[src/rtl/d_cache_pkg.sv]
// Shared D-cache types: geometry, refill FSM states
// and the set/way line-index helper.
package d_cache_pkg;

  localparam int TAG_W = 28;
  localparam int SET_W = 2;
  localparam int WAY_W = 2;
  localparam int OFF_W = 2;
  localparam int IDX_W = SET_W + WAY_W;

  typedef enum logic [2:0] {
    S_IDLE,
    S_REQ,
    S_FILL,
    S_COMMIT,
    S_DONE
  } refill_state_t;

  function automatic logic [IDX_W-1:0] line_idx(
    input logic [SET_W-1:0] set,
    input logic [WAY_W-1:0] way
  );
    return {set, way};
  endfunction

endpackage

[src/rtl/d_victim_sel.sv]
// Victim way pick: lowest invalid way, else the
// set's round-robin pointer.
module d_victim_sel
  import d_cache_pkg::*;
(
  input  logic [3:0]       valid_i,
  input  logic [WAY_W-1:0] rr_ptr_i,
  output logic [WAY_W-1:0] way_o,
  output logic             use_rr_o
);

  always_comb begin
    way_o    = rr_ptr_i;
    use_rr_o = 1'b0;
    priority case (1'b1)
      !valid_i[0]: way_o = 2'd0;
      !valid_i[1]: way_o = 2'd1;
      !valid_i[2]: way_o = 2'd2;
      !valid_i[3]: way_o = 2'd3;
      default:     use_rr_o = 1'b1;
    endcase
  end

endmodule

[src/rtl/d_sa_refill_ctrl.sv]
// D-cache miss refill: victim pick, block fetch,
// array writes, then valid commit and CPU release.
module d_sa_refill_ctrl
  import d_cache_pkg::*;
#(
  parameter int TAG_W  = 28,
  parameter int DATA_W = 32,
  parameter int WORDS  = 4
) (
  input  logic              clk,
  input  logic              rst_n,
  input  logic              miss_in,
  input  logic [TAG_W-1:0]  tag_id_in,
  input  logic [1:0]        set_id_in,
  input  logic [1:0]        block_offset_in,
  input  logic [15:0]       valid_array_in,
  output logic              busy,
  output logic              mem_req,
  output logic [31:0]       mem_addr,
  input  logic              mem_ack,
  input  logic              mem_rvalid,
  input  logic [DATA_W-1:0] mem_rdata,
  output logic              data_we,
  output logic [3:0]        data_wr_idx,
  output logic [1:0]        data_wr_word,
  output logic [DATA_W-1:0] data_wr_data,
  output logic              tag_we,
  output logic [3:0]        tag_wr_idx,
  output logic [TAG_W-1:0]  tag_wr_data,
  output logic              refill_done,
  output logic [DATA_W-1:0] resp_data
);

  localparam logic [1:0] LAST = 2'(WORDS - 1);

  refill_state_t state_q, state_d;

  logic [TAG_W-1:0]  tag_q, tag_d;
  logic [1:0]        set_q, set_d;
  logic [1:0]        off_q, off_d;
  logic [1:0]        way_q, way_d;
  logic              rr_used_q, rr_used_d;
  logic [3:0][1:0]   rr_q, rr_d;
  logic [1:0]        cnt_q, cnt_d;
  logic              busy_q, busy_d;
  logic              req_q, req_d;
  logic              dwe_q, dwe_d;
  logic [1:0]        dword_q, dword_d;
  logic [DATA_W-1:0] ddata_q, ddata_d;
  logic              twe_q, twe_d;
  logic              done_q, done_d;
  logic [DATA_W-1:0] resp_q, resp_d;

  logic [1:0] vs_way;
  logic       vs_rr;

  d_victim_sel u_vsel (
    .valid_i  (valid_array_in[{set_id_in, 2'b00} +: 4]),
    .rr_ptr_i (rr_q[set_id_in]),
    .way_o    (vs_way),
    .use_rr_o (vs_rr)
  );

  always_comb begin
    state_d   = state_q;
    tag_d     = tag_q;
    set_d     = set_q;
    off_d     = off_q;
    way_d     = way_q;
    rr_used_d = rr_used_q;
    rr_d      = rr_q;
    cnt_d     = cnt_q;
    busy_d    = busy_q;
    req_d     = req_q;
    dwe_d     = 1'b0;
    dword_d   = dword_q;
    ddata_d   = ddata_q;
    twe_d     = 1'b0;
    done_d    = 1'b0;
    resp_d    = resp_q;
    unique case (state_q)
      S_IDLE: begin
        if (miss_in) begin
          tag_d     = tag_id_in;
          set_d     = set_id_in;
          off_d     = block_offset_in;
          way_d     = vs_way;
          rr_used_d = vs_rr;
          busy_d    = 1'b1;
          req_d     = 1'b1;
          state_d   = S_REQ;
        end
      end
      S_REQ: begin
        if (mem_ack) begin
          req_d   = 1'b0;
          cnt_d   = 2'd0;
          state_d = S_FILL;
        end
      end
      S_FILL: begin
        if (mem_rvalid) begin
          dwe_d   = 1'b1;
          dword_d = cnt_q;
          ddata_d = mem_rdata;
          cnt_d   = cnt_q + 2'd1;
          if (cnt_q == off_q)
            resp_d = mem_rdata;
          if (cnt_q == LAST) begin
            twe_d   = 1'b1;
            state_d = S_COMMIT;
          end
        end
      end
      S_COMMIT: begin
        if (rr_used_q)
          rr_d[set_q] = rr_q[set_q] + 2'd1;
        done_d  = 1'b1;
        state_d = S_DONE;
      end
      S_DONE: begin
        busy_d  = 1'b0;
        state_d = S_IDLE;
      end
      default: state_d = S_IDLE;
    endcase
  end

  always_ff @(posedge clk or negedge rst_n) begin
    if (!rst_n) begin
      state_q   <= S_IDLE;
      tag_q     <= '0;
      set_q     <= '0;
      off_q     <= '0;
      way_q     <= '0;
      rr_used_q <= 1'b0;
      rr_q      <= '0;
      cnt_q     <= '0;
      busy_q    <= 1'b0;
      req_q     <= 1'b0;
      dwe_q     <= 1'b0;
      dword_q   <= '0;
      ddata_q   <= '0;
      twe_q     <= 1'b0;
      done_q    <= 1'b0;
      resp_q    <= '0;
    end else begin
      state_q   <= state_d;
      tag_q     <= tag_d;
      set_q     <= set_d;
      off_q     <= off_d;
      way_q     <= way_d;
      rr_used_q <= rr_used_d;
      rr_q      <= rr_d;
      cnt_q     <= cnt_d;
      busy_q    <= busy_d;
      req_q     <= req_d;
      dwe_q     <= dwe_d;
      dword_q   <= dword_d;
      ddata_q   <= ddata_d;
      twe_q     <= twe_d;
      done_q    <= done_d;
      resp_q    <= resp_d;
    end
  end

  assign busy         = busy_q;
  assign mem_req      = req_q;
  assign mem_addr     = 32'({tag_q, set_q, 2'b00});
  assign data_we      = dwe_q;
  assign data_wr_idx  = line_idx(set_q, way_q);
  assign data_wr_word = dword_q;
  assign data_wr_data = ddata_q;
  assign tag_we       = twe_q;
  assign tag_wr_idx   = line_idx(set_q, way_q);
  assign tag_wr_data  = tag_q;
  assign refill_done  = done_q;
  assign resp_data    = resp_q;

endmodule

[config.mk]
export PLATFORM = ihp-sg13g2
export DESIGN_NAME = d_sa_refill_ctrl
export DESIGN_NICKNAME = d
export VERILOG_FILES = /design/src/rtl/d_cache_pkg.sv /design/src/rtl/d_victim_sel.sv /design/src/rtl/d_sa_refill_ctrl.sv
export SDC_FILE = /design/constraint.sdc
export NUM_CORES = 1
export LEC_CHECK = 0
export BUFFER_PORTS_ARGS = -buffer_cell sg13g2_buf_2
export CORE_UTILIZATION = 25
export DETAILED_ROUTE_END_ITERATION = 16
export SLEW_MARGIN = 20
export SYNTH_ARGS = -nofsm -noshare
export SYNTH_HDL_FRONTEND = slang
export SYNTH_HIERARCHICAL = 1
export SYNTH_SLANG_ARGS = --single-unit
[constraint.sdc]
create_clock -name clk -period 1.6 [get_ports clk]
set_input_delay 0.08 -clock clk [delete_from_list [all_inputs] [get_ports clk]]
set_output_delay 0.08 -clock clk [all_outputs]
set_load 0.01 [all_outputs]
# Word level (Yosys, flattened, before mapping)
# Index checks and enable logic that the tools add are counted.
# totals
regBits	119
in_bits	85
output_inout_bits	139
wordCells	81
# classes
addsub	2
magnitude_cmp	3
n_eq_ne	10
shifts	1
n_mux	33
n_reduce_logical	13
# op_table
cell	n
$mux 2	9
$shiftx 16x5->4	1
$mux 1	12
$mux 3	4
$pmux 3 s4	1
$reduce_and 3->1	3
$bmux 2 s2	2
$bwmux 8	1
$ne 2x2->1 const B	4
$reduce_and 2->1	4
$eq 3x2->1 const B	2
$lt 2x3->1 const B	2
$reduce_bool 2->1	3
$add 2x1->2 const B	2
$demux 2 s2	1
$pmux 1 s2	2
$pmux 2 s2	1
$reduce_and 4->1	1
$eq 3x1->1 const B	1
$eq 3x3->1 const B	1
$logic_not 3->1	1
$eq 2x2->1	1
$eq 2x2->1 const B	1
$ge 2x1->1 const B	1
$logic_and 1x1->1	1

# Depth between registers and ports, before layout
# Gate-level depths: netlist (run 1).
# logic_depth
ltp_word	6
depth_mapped	6
mapped_depth_nobuf	4

# Hierarchy
# Netlist (run 1), hierarchy kept.
# by_module_without_submodules
mod	n_inst	cells_per_inst	area_each_um2	seq_area_each_um2
d_sa_refill_ctrl	1	338	8937.7	5829.7
d_victim_sel	1	6	74.4	0.0

# Least setup slack after synthesis (run 1)
# Ideal clock, no wire load.
# synth_path
path_kind	flip-flop to flip-flop
start	register state_q[1]
end	register resp_q[10] (netlist: resp_data[10])
setup_ns	0.122
arrival_ns	1.054
required_ns	1.478
slack_ns	0.424
stages_incl_launch_ff	7
n_path_buf	2
period_less_slack_ns	1.176
path_cell_list	dfrbpq_1 > nor2b_2 > nand2_1 > buf_4 > nor3_2 > buf_8 > mux2_1
# synth_via
elab_chain_len	2
# synth_lines
item	line	rtl
start, declared	d_sa_refill_ctrl.sv:36	refill_state_t state_q, state_d;
start signal, assigned	d_sa_refill_ctrl.sv:148	state_q <= state_d;
$eq 3x2->1	d_sa_refill_ctrl.sv:81	unique case (state_q)
$reduce_and 3->1 (no line)	-	
end signal, assigned	d_sa_refill_ctrl.sv:163	resp_q <= resp_d;
end, declared	d_sa_refill_ctrl.sv:52	logic [DATA_W-1:0] resp_q, resp_d;
# Every way passes these cells.
# A chain may end at the register's enable or synchronous reset.

# Worst setup path in the final report (run 1)
# layout_path
start	register state_q[1]
end	register resp_q[25] (netlist: resp_data[25])
# The elaborated chain is that of the path after synthesis.

==> results of run 1 <==
[layout by cell type (no fill, tap or decap)]
master	n
buf_2	223
buf_1	42
mux2_1	103
xor2_1	2
and4_1	1
dfrbpq_1	119
nor3_1	2
nand4_1	3
dlygate4sd3_1	66
and3_1	4
a21oi_1	4
nand2_1	6
buf_16	16
o21ai_1	4
inv_1	14
nor3_2	1
nand3_1	6
a22oi_1	1
mux4_1	6
nand3b_1	2
xnor2_1	8
a221oi_1	1
and2_1	3
tielo	2
nor2b_1	2
nor2_1	4
nand2b_1	2
nor2b_2	2
buf_8	34
[power breakdown]
part / switching, mW / internal (mW)
Clock: 1.17 / 2.97
Sequential: 0.549 / 5.91
Combinational: 1.45 / 1.93
[worst max path at each step]
stage | from | end | slack (ns) | cells after the start
after floorplan | state_q[1]$_DFFE_PN0P_ | resp_data[10]$_DFFE_PN0P_ | 0.42 | 6
after global placement | state_q[1]$_DFFE_PN0P_ | resp_data[30]$_DFFE_PN0P_ | 0.31 | 6
after detailed placement | state_q[1]$_DFFE_PN0P_ | resp_data[26]$_DFFE_PN0P_ | 0.27 | 6
after CTS | state_q[1]$_DFFE_PN0P_ | resp_data[26]$_DFFE_PN0P_ | 0.25 | 6
after global routing | state_q[1]$_DFFE_PN0P_ | resp_data[29]$_DFFE_PN0P_ | 0.15 | 6
final | state_q[1]$_DFFE_PN0P_ | resp_data[25]$_DFFE_PN0P_ | 0.27 | 6
[routing by layer]
metal / wire, µm / share of wire (%) / up-vias
Metal1: - / - / 1942
Metal2: 11300 / 52 / 1609
Metal3: 10200 / 47 / 14
Metal4: 62 / 0.29 / 0
Metal5: 0 / 0 / -
[through the flow]
step | setup slack, ns | utilization (%)
detailed placement | 0.268 | 31.1
global route | 0.150 | 38.6
finish | 0.267 | 38.6
floorplan | 0.424 | -
CTS | 0.251 | 38.6
global placement | 0.306 | 31.1
[final cells by class]
cell class | count | area [µm²]
fillers | 2083 | 21500
repair buffers | 332 | 3430
clock buffers | 49 | 1500
tie cells | 2 | 14.5
inverters | 5 | 27.2
multi-input cells | 167 | 2710
flip-flops and latches | 119 | 5830
clock inverters | 9 | 49.0
[sequential cells by signal, summed over array words and instances (netlist names)]
register	count
busy	1
cnt_q	2
data_we	1
data_wr_data	32
data_wr_word	2
mem_req	1
off_q	2
refill_done	1
resp_data	32
rr_q	8
rr_used_q	1
set_q	2
state_q	3
tag_we	1
tag_wr_data	28
way_q	2
[kinds of logic (layout without fill, tap and decap cells)]
logic type,count (synthesis),count (layout),share of synthesized area (%)
flops,119,119,64.7
mux,109,109,23.3
buf+inv,57,395,5.11
simple gates,38,38,4.15
compound gates,10,10,1.09
xor+xnor,10,10,1.61
other cells,1,2,0.0805
[repair_timing]
action	4_1_cts	5_1_grt
hold buffers	66	0
endpoints found under the hold margin	97	0
endpoints found under the setup margin	0	0
==> flow_summary.toml, run 1 <==
[status]
status = "complete, but fails checks"
violations = "max-fanout violations"

[grt]
grt_use_metal2_pct = 13.4
grt_use_metal3_pct = 9.73
antenna_found_initial = 0
grt_pass1_vias = 4110
grt_max_degree = 17
grt_pass1_wl_um = 31800
track_usage_pct = 5.69
grt_util_metal4_pct = 0
gr-max-usage-layer = "Metal2"
grt-ovfl-total = 0

[floorplanning]
die_area_um2 = 50600
chipHeight_um = 225
die_w_um = 225
tap_cells = 0
rows = 49
initial_core_util_pct = 25.7
ioPinCount = 224
core_area_um2 = 35100

[synth]
synthTopCellsByArea = "dfrbpq_1 65%, mux2_1 21%, buf_1 3.9%"
synth_top_area_share_pct = 64.7
syn_area_um2 = 9010
ys_seq_area_share_pct = 64.7
yosys_warnings = 4
netlist_top_cells_count = "119 x dfrbpq_1, 103 x mux2_1, 48 x buf_1, 8 x xnor2_1"
synth.largest_area_cell = "dfrbpq_1"
yosysMostFrequentCell = "dfrbpq_1"
ys.flop_type = "dfrbpq_1"
synth.avg_cell_area_um2 = 26.2
synth_cell_type_count = 27
synth-seq-cells = 119
synth_cells = 344

[worst_setup_path]
r2r_cells = 6
crit_fanout = 7
critPathTopFamily = "simple AND/OR/NAND/NOR gates"
cp_cell_sequence = "nor2b_2 -> nand2_1 -> nor3_2 -> buf_1 -> buf_1 -> mux2_1"
rr_endpoint = "resp_data[25]$_DFFE_PN0P_"
critPathCaptureType = "flop"
r2r_setup_slack_ns = 0.27
crit_arrival_ns = 1.58
start_kind = "flop"
path_common_cell = "buf_1"
cp_slowest_stage_delay_ns = 0.24
critPathBufInv = 2
worstSetupPathType = "flop to flop"
crit_required_ns = 1.84
slowest_stage = "dfrbpq_1"
r2r_start = "state_q[1]$_DFFE_PN0P_"

[cts]
cts_buffers = 49
clk_path_buf_depth = 3
cts_max_level = 5
tritoncts = "built"
clk_latency_ns = 0.37
cts.sinks = 119
clk_pin_slew_ns = 0.02
post_cts_resized = 0
root_buffer = "buf_8"
cts_setup_buffers = 0

[detailed_routing]
num_vias = 3565
viasPerCell = 5.22
postRouteAntennaNets = 0
dr.pass1.iters = 4
wire_per_inst_um = 31.7
drcViolationCount = 0
drt-initial-drc-count = 146
drt_wl_total_um = 21600

[min_path]
min_to = "set_q[0]$_DFFE_PN0P_"
hold_path.class = "input port to flop"
worst_hold_startpoint = "set_id_in[0]"
min_path_cells = 2

[timing]
final_hold_viol_count = 0
maxSlewHeadroom_pct = 90.2
holdWs_ns = 0.0160
period_needed_ns = 1.33
worstMarginPinSlew_ns = 0.245
fin_skew_ns = 0.0175
slew_viol_final = 0
rsz0062_at_grt = "no"
setup_viol_count_final = 0
fmax_ghz = 0.750
finalSetupTns_ns = 0
drv_fanout = 1
fin_crit_sh_pct = 83.3

[pwr]
leakage_nw = 1480
p_total_mw = 14.0
cellPowerDensity_nw_per_um2 = 1030
ir_worst_vdd_uv = 13100

[placement]
place_area_um2 = 10900
dp.cells = 559
hpwlAfterDp_um = 16000
io_buffer_count = 221
place.gp.congestion = 0.585

[finish]
num_antenna_cells = 0
area_growth_pct = 50.6
drive_gt1_share_pct = 40.4
final_area_um2 = 13600
stdcell_count = 683
fin_nets = 761

[flow_run]
maxCapViolCount = 0
(Power assumes the default switching activity.)
==> run 2: changes to the inputs <==
==> constraint.sdc (replaced) <==
create_clock -name clk -period 1.2 [get_ports clk]
set_input_delay 0.06 -clock clk [delete_from_list [all_inputs] [get_ports clk]]
set_output_delay 0.06 -clock clk [all_outputs]
set_load 0.01 [all_outputs]
==> flow_summary.toml, run 2 (synthesized netlist as in run 1, its figures left out) <==
[status]
status = "complete, but fails checks"
violations = "max-fanout violations"

[min_path]
min_path_cells = 4
hold_path.class = "input port to flop"

[worst_setup_path]
cp_cell_sequence = "buf_1 -> nor2_1 -> a21oi_1 -> o21ai_1 -> dlygate4sd3_1"
crit_fanout = 6
start_kind = "flop"
r2r_cells = 5
cp_slowest_stage_delay_ns = 0.38
slowest_stage = "dlygate4sd3_1"
crit_arrival_ns = 1.35
worstSetupPathType = "flop to flop"
crit_required_ns = 1.44
critPathCaptureType = "flop"

[finish]
drive_gt1_share_pct = 41.6
final_cell_mix = "232 x buf_2, 119 x dfrbpq_1, 103 x mux2_1"
num_antenna_cells = 0
layout_commonest_cell = "buf_2"
fillers = 2072
final_area_um2 = 13700
fin_nets = 770
area_growth_pct = 52.0

[cts]
cts_setup_buffers = 0
root_buffer = "buf_8"
clk_path_buf_depth = 3
cts.sinks = 119
cts_max_level = 5
tritoncts = "built"
clk_pin_slew_ns = 0.02
cts_buffers = 49
clk_latency_ns = 0.37

[flow_run]
maxCapViolCount = 0

[detailed_routing]
drcViolationCount = 0
wl_metal2_um = 11200
wl_metal4_um = 43
top_layer = "Metal4"
route.metal3.wl_um = 10800
drt-initial-drc-count = 143
wire_per_inst_um = 31.8
drt_wl_total_um = 22000
num_vias = 3609
postRouteAntennaNets = 0
dr.pass1.iters = 4
viasPerCell = 5.22

[grt]
antenna_found_initial = 0
grt_pass1_wl_um = 32100
grt_max_degree = 17
grt_pass1_vias = 4100
track_usage_pct = 5.72
grt-ovfl-total = 0

[placement]
place.gp.congestion = 0.586
place_area_um2 = 11000
io_buffer_count = 221
hpwlAfterDp_um = 16300

[timing]
final_hold_viol_count = 0
fin_skew_ns = 0.00905
maxSlewHeadroom_pct = 90.4
fmax_ghz = 0.905
finalSetupTns_ns = 0
fin_crit_sh_pct = 92.1
drv_fanout = 1
period_needed_ns = 1.11
rsz0062_at_grt = "no"
slew_viol_final = 0
setup_viol_count_final = 0
worstMarginPinSlew_ns = 0.241

[pwr]
ir_worst_vdd_uv = 10400
leakage_nw = 1480
cellPowerDensity_nw_per_um2 = 1360

[floorplanning]
die_area_um2 = 50600
core_area_um2 = 35100
chipHeight_um = 225
die_w_um = 225
tap_cells = 0
initial_core_util_pct = 25.7
rows = 49
ioPinCount = 224
[run 2: changes by cell type in the layout (fill, tap and decap cells not counted), sizes merged]
cell / change
buf: +6
dlygate4sd3: +3
[run 2: repair_timing]
action                    CTS  global route
hold buffers               69             0
gates resized for setup     0             0
hold endpoints to repair  102             0
[run 2: routing by layer]
metal   up-vias  global-route usage (%)
Metal3       15                    10.2
Metal5        -                       0
Metal4        0                       0
Metal2     1631                    12.9
Metal1     1963                       -
[run 2: worst paths after layout]
kind / startpoint / to / slack, ns
setup / recovery: state_q[1]$_DFFE_PN0P_ / mem_req$_DFFE_PN0P_ / 0.09
hold / removal: valid_array_in[4] / way_q[1]$_DFFE_PN0P_ / 0.19
setup reg to reg: state_q[1]$_DFFE_PN0P_ / mem_req$_DFFE_PN0P_ / 0.09
hold reg to reg: rr_q[7]$_DFFE_PN0P_ / rr_q[7]$_DFFE_PN0P_ / 0.28
max in group asynchronous: rst_n / tag_wr_data[26]$_DFFE_PN0P_ / 0.41
min in group asynchronous: rst_n / set_q[1]$_DFFE_PN0P_ / 0.32
[run 2: where the power goes]
part	total (mW)	internal [mW]	switching [mW]
Sequential	8.64	7.88	0.760
Combinational	4.54	2.62	1.92
Clock	5.52	3.96	1.55
[run 2: worst max-delay path: cells and delay by family (launching register included)]
| family | cells | cell delay [ns] |
|---|---|---|
| buffers and inverters | 2 | 0.49 |
| AO/OA/AOI/OAI | 2 | 0.18 |
| flip-flops | 1 | 0.17 |
| AND/OR/NAND/NOR | 1 | 0.13 |
[run 2: area by class of cell]
type	count	area [µm²]	area share (%)
timing repair buffer	341	3560	26.0
tie	2	14.5	0.106
multi-input combinational	167	2710	19.8
sequential	119	5830	42.6
clock buffer	49	1500	11.0
clock inverter	9	49.0	0.358
inverter	5	27.2	0.199
[run 2: per-stage QoR]
stage / std cells / setup slack [ns] / utilization, % / power (mW) / hold slack (ns)
2_1_floorplan: 345 / 0.0242 / - / 10.8 / 0.157
3_3_place_gp: 565 / 0.121 / 31.4 / 13.1 / 0.252
3_5_place_dp: 565 / 0.0918 / 31.4 / 13.1 / 0.253
4_1_cts: 692 / 0.0932 / 39.0 / 18.8 / 0.175
5_1_grt: 692 / 0.0176 / 39.0 / 19.5 / 0.194
6_report: 692 / 0.0947 / 39.0 / 18.7 / 0.194
==> run 3: changes to the inputs <==
--- a/config.mk
+++ b/config.mk
@@ -6,9 +6,11 @@
 export NUM_CORES = 1
 export LEC_CHECK = 0
 export BUFFER_PORTS_ARGS = -buffer_cell sg13g2_buf_2
+export CORE_MARGIN = 20
 export CORE_UTILIZATION = 25
 export DETAILED_ROUTE_END_ITERATION = 16
-export SLEW_MARGIN = 20
+export PLACE_DENSITY = 0.47
+export SLEW_MARGIN = 40
 export SYNTH_ARGS = -nofsm -noshare
 export SYNTH_HDL_FRONTEND = slang
 export SYNTH_HIERARCHICAL = 1
==> flow_summary.toml, run 3 (synthesized netlist as in run 1, its figures left out) <==
[status]
status = "complete, but fails checks"
violations = "max-fanout violations"

[timing]
maxSlewHeadroom_pct = 90.6
holdWs_ns = 0.185
finalSetupTns_ns = 0
fin_crit_sh_pct = 93.8
slew_viol_final = 0
drv_fanout = 1
fin_skew_ns = 0.0141
worstMarginPinSlew_ns = 0.236
rsz0062_at_grt = "no"
period_needed_ns = 1.13
final_hold_viol_count = 0
setup_viol_count_final = 0
fmax_ghz = 0.888

[finish]
fin_nets = 773
fillers = 2094
layout_commonest_cell = "buf_2"
regArea_um2 = 5830
final_cell_mix = "230 x buf_2, 119 x dfrbpq_1, 103 x mux2_1"
final_area_um2 = 13800
drive_gt1_share_pct = 41.9
area_growth_pct = 52.9
num_antenna_cells = 0
multi_input_area_um2 = 2710

[grt]
grt-ovfl-total = 0
antenna_found_initial = 0
grt_max_degree = 17
grt_pass1_vias = 4211
grt_pass1_wl_um = 33000
track_usage_pct = 5.68

[placement]
io_buffer_count = 221
hpwlAfterDp_um = 17700
place_area_um2 = 11100
place.gp.congestion = 0.578

[worst_setup_path]
critPathBufInv = 2
crit_cells = 6
crit_fanout = 6
r2r_cells = 6
start_kind = "flop"
critPathCaptureType = "flop"
crit_required_ns = 1.45
worstSetupPathType = "flop to flop"
crit_arrival_ns = 1.38
cp_slowest_stage_delay_ns = 0.20
slowest_stage = "dfrbpq_1"
cp_cell_sequence = "nor2b_2 -> nand2_1 -> nor3_2 -> buf_4 -> buf_1 -> mux2_1"
critPathTopFamily = "simple AND/OR/NAND/NOR gates"

[floorplanning]
rows = 49
ioPinCount = 224
die_area_um2 = 52800
die_w_um = 230
initial_core_util_pct = 25.7
chipHeight_um = 230
core_area_um2 = 35100
tap_cells = 0

[detailed_routing]
postRouteAntennaNets = 0
drcViolationCount = 0
drt_wl_total_um = 22800
viasPerCell = 5.28
dr.pass1.iters = 4
num_vias = 3670
wire_per_inst_um = 32.8
drt-initial-drc-count = 134

[cts]
cts_max_level = 5
clk_pin_slew_ns = 0.02
tritoncts = "built"
cts.sinks = 119
clk_path_buf_depth = 3
clk_latency_ns = 0.37
cts_setup_buffers = 0
root_buffer = "buf_8"
cts_buffers = 49

[pwr]
cellPowerDensity_nw_per_um2 = 1360
p_total_mw = 18.8
leakage_nw = 1470
ir_worst_vdd_uv = 21900

[flow_run]
maxCapViolCount = 0

[min_path]
hold_path.class = "input port to flop"
min_path_cells = 4
-- run 3: cell type report --
type,count,area share [%]
sequential,119,42.3
clock inverter,9,0.355
multi-input combinational,167,19.7
inverter,5,0.197
tie,2,0.105
timing repair buffer,344,26.4
clock buffer,49,10.9
-- run 3: worst paths after layout --
check                                  startpoint                            to  slack, ns
max                        state_q[0]$_DFFE_PN0P_     resp_data[15]$_DFFE_PN0P_       0.07
min                             valid_array_in[3]         rr_used_q$_DFFE_PN0P_       0.18
max reg2reg                state_q[0]$_DFFE_PN0P_     resp_data[15]$_DFFE_PN0P_       0.07
min reg2reg                   rr_q[7]$_DFFE_PN0P_           rr_q[7]$_DFFE_PN0P_       0.28
max in group asynchronous                   rst_n  data_wr_data[11]$_DFFE_PN0P_       0.44
min in group asynchronous                   rst_n  data_wr_data[28]$_DFFE_PN0P_       0.34
-- run 3: per-layer routing --
metal	routed length [µm]	global-route usage [%]	vias up	share of wire, %
Metal1	-	-	1967	-
Metal2	11900	13.4	1676	52
Metal3	10800	9.65	27	47
Metal4	184	0.0751	0	0.81
Metal5	0	0	-	0
-- run 3: worst register-to-register path: stages, from the launching register on --
cell and delay (ns):
dfrbpq_1 0.20, nor2b_2 0.09, nand2_1 0.11, nor3_2 0.13, buf_4 0.16, buf_1 0.14, mux2_1 0.19
-- run 3: report_power, final --
group	internal [mW]	switching, mW
clock network	3.97	1.55
logic	2.65	1.97
registers	7.88	0.759
-- run 3: repair_timing --
item	in CTS	in global routing
gates resized for setup	0	2
hold buffers	69	0
setup endpoints to repair	0	14
endpoints found under the hold margin	104	0
-- run 3: stage by stage --
stage	cells	setup slack [ns]	utilization (%)
2_1_floorplan	345	0.0242	-
3_3_place_gp	568	0.0670	31.6
3_5_place_dp	568	0.0183	31.6
4_1_cts	695	0.0303	39.2
5_1_grt	695	0.00703	39.2
6_report	695	0.0741	39.2
